## config.mk

```make
export PLATFORM = asap7
export DESIGN_NAME = wbm_spi_cmd
export DESIGN_NICKNAME = d
export VERILOG_FILES = /design/src/rtl/wbm_spi_cmd_pkg.sv /design/src/rtl/wbm_spi_cmd_clock_domain_import.sv /design/src/rtl/wbm_spi_cmd.sv
export SDC_FILE = /design/constraint.sdc
export NUM_CORES = 1
export LEC_CHECK = 0
export BUFFER_PORTS_ARGS = -buffer_cell BUFx2_ASAP7_75t_R
export CORE_UTILIZATION = 45
export CORNER = TC
export DETAILED_ROUTE_END_ITERATION = 7
export GPL_TIMING_DRIVEN = 1
export PLACE_DENSITY_LB_ADDON = 0.1
export SYNTH_ARGS = -nofsm -noshare
export SYNTH_HDL_FRONTEND = slang
export SYNTH_SLANG_ARGS = --single-unit
```

## constraint.sdc

```tcl
# times in ps, capacitances in fF
create_clock -name clk -period 205 [get_ports clk]
set_clock_uncertainty 5 [all_clocks]
set_input_delay 0 -clock clk [delete_from_list [all_inputs] [get_ports clk]]
set_output_delay 0 -clock clk [all_outputs]
set_load 2 [all_outputs]
```

## src/rtl/wbm_spi_cmd_pkg.sv

```systemverilog
// Shared types and constants for the SPI-command Wishbone master.
package wbm_spi_cmd_pkg;

  typedef enum logic [1:0] {
    ST_IDLE = 2'd0,
    ST_DATA = 2'd1,
    ST_WB   = 2'd2
  } state_t;

  localparam int        CMD_WE_BIT = 7;
  localparam logic [7:0] ERR_BYTE  = 8'hFF;

endpackage

```

## src/rtl/wbm_spi_cmd_clock_domain_import.sv

```systemverilog
// Importer for a req/ack toggle CDC handshake carrying one byte.
// Latency: byte_vld 2 cycles after req toggles; ack toggles on the cycle byte_vld & byte_rdy.
// Backpressure: while byte_rdy is low the ack is withheld and the exporter stalls.
module clock_domain_import (
  input  logic       clk,
  input  logic       rst_n,
  input  logic       req,
  input  logic [7:0] data,
  input  logic       byte_rdy,
  output logic       byte_vld,
  output logic [7:0] byte_dat,
  output logic       ack
);

  logic req_meta;
  logic req_s;

  // data is held stable by the exporter while req != ack, so no data sync is needed
  assign byte_vld = req_s ^ ack;
  assign byte_dat = data;

  always_ff @(posedge clk or negedge rst_n) begin
    if (!rst_n) begin
      req_meta <= 1'b0;
      req_s    <= 1'b0;
      ack      <= 1'b0;
    end else begin
      req_meta <= req;
      req_s    <= req_meta;
      if (byte_vld && byte_rdy) begin
        ack <= req_s;
      end
    end
  end

endmodule

```

## src/rtl/wbm_spi_cmd.sv

```systemverilog
// SPI command byte(s) -> one classic Wishbone cycle; optional ack timeout via WBM_SPI_CMD_TIMEOUT_EN.
// Latency: cyc/stb 1 cycle after the consume cycle; tx_stb 1 cycle after wbm_ack.
// Backpressure: bytes are only consumed in IDLE/DATA; during a bus cycle the SPI side stalls.
module wbm_spi_cmd
  import wbm_spi_cmd_pkg::*;
#(
  parameter int ADDR_W  = 7,
  parameter int TIMEOUT = 255
) (
  input  logic              clk,
  input  logic              rst_n,
  input  logic              handshake_req,
  input  logic [7:0]        handshake_data,
  output logic              handshake_ack,
  input  logic              spi_csn,
  output logic              wbm_cyc,
  output logic              wbm_stb,
  output logic              wbm_we,
  output logic [ADDR_W-1:0] wbm_adr,
  output logic [7:0]        wbm_dat_o,
  input  logic [7:0]        wbm_dat_i,
  input  logic              wbm_ack,
  output logic [7:0]        tx_data,
  output logic              tx_stb
);

  if (ADDR_W < 1 || ADDR_W > 7 || TIMEOUT < 1) begin : g_param_check
    $error("wbm_spi_cmd: ADDR_W must be 1..7 and TIMEOUT at least 1");
  end

  state_t     state;
  logic       byte_vld;
  logic       byte_rdy;
  logic [7:0] byte_dat;
  logic [2:0] csn_sync;
  logic       frame_end;
  logic       drop_q;

`ifdef WBM_SPI_CMD_TIMEOUT_EN
  localparam int CNT_W = ($clog2(TIMEOUT + 1) > 8) ? $clog2(TIMEOUT + 1) : 8;
  logic [CNT_W-1:0] to_cnt;
`endif

  assign byte_rdy = (state == ST_IDLE) || (state == ST_DATA);

  clock_domain_import u_import (
    .clk      (clk),
    .rst_n    (rst_n),
    .req      (handshake_req),
    .data     (handshake_data),
    .byte_rdy (byte_rdy),
    .byte_vld (byte_vld),
    .byte_dat (byte_dat),
    .ack      (handshake_ack)
  );

  // Two sync flops plus one history flop; deselect (rising csn) ends the frame.
  always_ff @(posedge clk or negedge rst_n) begin
    if (!rst_n) begin
      csn_sync <= 3'b111;
    end else begin
      csn_sync <= {csn_sync[1:0], spi_csn};
    end
  end

  assign frame_end = csn_sync[1] & ~csn_sync[2];

  always_ff @(posedge clk or negedge rst_n) begin
    if (!rst_n) begin
      state     <= ST_IDLE;
      wbm_cyc   <= 1'b0;
      wbm_stb   <= 1'b0;
      wbm_we    <= 1'b0;
      wbm_adr   <= '0;
      wbm_dat_o <= 8'h00;
      tx_data   <= 8'h00;
      tx_stb    <= 1'b0;
      drop_q    <= 1'b0;
`ifdef WBM_SPI_CMD_TIMEOUT_EN
      to_cnt    <= '0;
`endif
    end else begin
      tx_stb <= 1'b0;
      case (state)
        ST_IDLE: begin
          if (byte_vld) begin
            wbm_adr <= byte_dat[ADDR_W-1:0];
            if (byte_dat[CMD_WE_BIT]) begin
              state <= ST_DATA;
            end else begin
              state   <= ST_WB;
              wbm_cyc <= 1'b1;
              wbm_stb <= 1'b1;
              wbm_we  <= 1'b0;
              drop_q  <= 1'b0;
`ifdef WBM_SPI_CMD_TIMEOUT_EN
              to_cnt  <= '0;
`endif
            end
          end
        end
        ST_DATA: begin
          // A deselect abandons the half command, even if a byte is consumed alongside it.
          if (frame_end) begin
            state <= ST_IDLE;
          end else if (byte_vld) begin
            wbm_dat_o <= byte_dat;
            state     <= ST_WB;
            wbm_cyc   <= 1'b1;
            wbm_stb   <= 1'b1;
            wbm_we    <= 1'b1;
            drop_q    <= 1'b0;
`ifdef WBM_SPI_CMD_TIMEOUT_EN
            to_cnt    <= '0;
`endif
          end
        end
        ST_WB: begin
          if (frame_end) begin
            drop_q <= 1'b1;
          end
          if (wbm_ack) begin
            state   <= ST_IDLE;
            wbm_cyc <= 1'b0;
            wbm_stb <= 1'b0;
            wbm_we  <= 1'b0;
            if (!wbm_we && !drop_q && !frame_end) begin
              tx_data <= wbm_dat_i;
              tx_stb  <= 1'b1;
            end
          end
`ifdef WBM_SPI_CMD_TIMEOUT_EN
          else if (to_cnt == CNT_W'(TIMEOUT - 1)) begin
            state   <= ST_IDLE;
            wbm_cyc <= 1'b0;
            wbm_stb <= 1'b0;
            wbm_we  <= 1'b0;
            if (!wbm_we && !drop_q && !frame_end) begin
              tx_data <= ERR_BYTE;
              tx_stb  <= 1'b1;
            end
          end else begin
            to_cnt <= to_cnt + 1'b1;
          end
`endif
        end
        default: begin
          state <= ST_IDLE;
        end
      endcase
    end
  end

endmodule

```

==> impl_metrics.tcl <==
set metrics [dict create \
    synth_warnings 1 \
    syn_to_final_growth_pct 53.3 \
    synth_seq_area_share 0.569 \
    portBuffers 48 \
    path_class "flip-flop to flip-flop" \
    vias 1941 \
    place_area_um2 30.7 \
    dpl.hpwl_um 350 \
    synthCells 154 \
    core_area_um2 50.0 \
    track_usage 0.0751 \
    fin_area_um2 35.8 \
    fmax_mhz 4650 \
    timing.setup.tns_ps -174 \
    grt-ovfl-total 0 \
    min_period_over_period 1.05 \
    required_ps 235 \
    crit_family "flip-flops" \
    finalNetCount 328 \
    syn_area_um2 23.3 \
    worstPathArrival_ps 245 \
    run_status "finished with violations" \
    grt_max_degree 24 \
    place_ws_ps -5.76 \
    drive_gt1_frac 0.529 \
    hold_viol_final 0 \
    drt_iter0_markers 38 \
    cp_slowest_cell "DFFASRHQNx1" \
    worstSetupStartpointType "flip-flop" \
    rsz0062_at_grt "yes" \
    cts_tree "done" \
    die_h_um 9.20 \
    grt_pass1_wl_um 820 \
    cp_num_buf_inv 2 \
    htreeDepth 2 \
    drv_slew 0 \
    initial_core_util 0.466 \
    drcViolationCount 0 \
    wl_um 510 \
    cts_buffers 5 \
    fin_util 0.715 \
    detail-route-antenna-nets 0 \
    ys_types 29 \
    io_pins 49 \
    fin_crit_ps 215 \
    vias_per_cell 5.39 \
    setup_slack_ps -10.1 \
    finalSetupViolations 28 \
    maxCapViolations 0 \
    ir_worst_vdd_uv 5810 \
    hold_path_class "input pin to asynchronous set/reset pin" \
    slowest_delay_ps 77 \
    violations "negative setup slack" \
    rr_startpoint "state[0]" \
    end_kind "flip-flop" \
    clock_latency_ps 51 \
    relSlewSlack 0.642 \
    die_area_um2 84.6 \
    clk_pin_slew_ps 30 \
    cp_cell_sequence "INVx3, OA211x2, BUFx6f, AO221x1, AND2x2" \
    worst_pin_slew_ps 115 \
    rows 26 \
    power_leakage_nw 25.1 \
    cts_num_sinks 35 \
    n_antenna_cell 0 \
    r2r-end "wbm_stb" \
    pwr_density_cell_nw_per_um2 28700 \
    critical_path.max_fanout 6 \
    gp_congestion 0.533 \
    first_global_vias 1862 \
    ff2ff_setup_slack_ps -10 \
    holdWs_ps 2.41 \
    synth_area_per_cell_um2 0.151 \
    ctsRootBufferMaster "BUFx2" \
    clockBufferDepth 2 \
    rr_worst_depth 5 \
    first_pass_iters 3 \
    synth_seq_cells 35 \
    die_w_um 9.20 \
    wl_per_cell_um 1.42 \
]
## area by class of cell
class / instances / area (um^2)
Fill cell: 278 / 14.3
Sequential cell: 35 / 13.3
Timing Repair Buffer: 118 / 9.13
Multi-Input combinational cell: 77 / 7.96
Inverter: 35 / 1.57
Tie cell: 35 / 1.53
Tap cell: 52 / 1.52
Clock buffer: 8 / 0.787
## report_power, final
| group | internal, mW | total, mW | leakage, nW | switching, mW |
|---|---|---|---|---|
| registers | 0.302 | 0.342 | 5.99 | 0.0398 |
| logic | 0.293 | 0.560 | 18.3 | 0.267 |
| clock network | 0.0620 | 0.124 | 0.887 | 0.0621 |
| total | 0.657 | 1.03 | 25.1 | 0.369 |
## cells in the mapped netlist
cell type | count | area share
AND3x4 | 1 | 0.0088
DFFASRHQNx1 | 35 | 0.57
TIEHIx1 | 1 | 0.0019
NAND2x2 | 1 | 0.0063
AO21x2 | 12 | 0.053
INVx2 | 1 | 0.0025
AND4x1 | 1 | 0.0044
BUFx2 | 2 | 0.0063
AND3x1 | 18 | 0.068
BUFx6f | 1 | 0.0063
AND2x4 | 1 | 0.0063
OR4x1 | 3 | 0.013
BUFx12f | 1 | 0.011
XNOR2x2 | 1 | 0.0069
AO21x1 | 13 | 0.049
BUFx3 | 3 | 0.011
OA211x2 | 3 | 0.015
AO221x1 | 1 | 0.0063
INVx1 | 33 | 0.062
INVx3 | 1 | 0.0031
AOI21x1 | 1 | 0.0050
NAND2x1 | 3 | 0.011
OAI22x1 | 1 | 0.0063
NOR2x1 | 5 | 0.019
XOR2x2 | 1 | 0.0069
AND2x2 | 2 | 0.0075
OR2x2 | 2 | 0.0075
OA22x2 | 1 | 0.0063
OA21x2 | 5 | 0.022
## worst reg2reg max path, stage by stage (launching register included)
cell and delay (ps):
DFFASRHQNx1 77, INVx3 13, OA211x2 38, BUFx6f 24
AO221x1 24, AND2x2 19
## worst max path at each step
| stage | from | end | slack (ps) | cells after the start |
|---|---|---|---|---|
| after floorplan | state[0] | wbm_dat_o[0] | -22 | 4 |
| after global routing | state[0] | wbm_stb | -13 | 5 |
| final | state[0] | wbm_stb | -10 | 5 |
| after detailed placement | u_import.ack | wbm_adr[1] | -6 | 4 |
| after CTS | state[0] | wbm_stb | -8 | 5 |
| after global placement | u_import.ack | wbm_adr[1] | -4 | 4 |
## logic make-up (layout without fill, tap and decap cells)
group,Yosys count,count (layout),synth area share
buffers and inverters,42,161,0.103
AOI/OAI and AO/OA,37,37,0.162
and+or+nand+nor,37,38,0.151
DFF,35,35,0.569
xor gates and xnor gates,2,2,0.0138
other,1,35,0.00188
## metal layers
layer  routed length [um]  vias to the layer above  track usage  part of all wire
M1                      -                      762            -                 -
M2                    186                     1031        0.152              0.36
M3                    259                      112        0.153              0.51
M4                     33                       36       0.0252             0.065
M5                     31                        0       0.0373             0.061
M6                      0                        0            0                 0
M7                      0                        -            0                 0
## placed cells by master (no fill, tap or decap), types with 2 or more instances in the layout
| master | n |
|---|---|
| INVx1 | 33 |
| BUFx3 | 16 |
| OA21x2 | 5 |
| BUFx6f | 4 |
| TIEHIx1 | 35 |
| DFFASRHQNx1 | 35 |
| AND2x2 | 2 |
| BUFx8 | 2 |
| AND3x1 | 18 |
| AO21x2 | 12 |
| NOR2x1 | 2 |
| OR4x1 | 3 |
| AO21x1 | 13 |
| NAND2x1 | 2 |
| OA211x2 | 3 |
| NOR2x2 | 3 |
| NAND2x2 | 2 |
| BUFx2 | 104 |
| OR2x2 | 2 |
## stage by stage
stage / power (mW) / instances
2_1_floorplan: 0.726 / 188
3_3_place_gp: 0.862 / 296
3_5_place_dp: 0.866 / 296
4_1_cts: 1.01 / 356
5_1_grt: 1.06 / 360
6_report: 1.03 / 360
## flip-flops by register name (all words and copies together) (netlist names)
name	flops
wbm_we	1
tx_data	8
wbm_adr	7
tx_stb	1
wbm_dat_o	8
u_import.ack	1
state	2
u_import.req_s	1
wbm_stb	1
drop_q	1
csn_sync	3
u_import.req_meta	1
## what timing repair did
action,4_1_cts,5_1_grt
pin swaps,17,10
setup buffers,2,2
gates cloned,0,2
endpoints found under the setup margin,26,28
hold buffers,50,0
gates resized for setup,1,3
endpoints found under the hold margin,52,0
(Power assumes the default switching activity.)
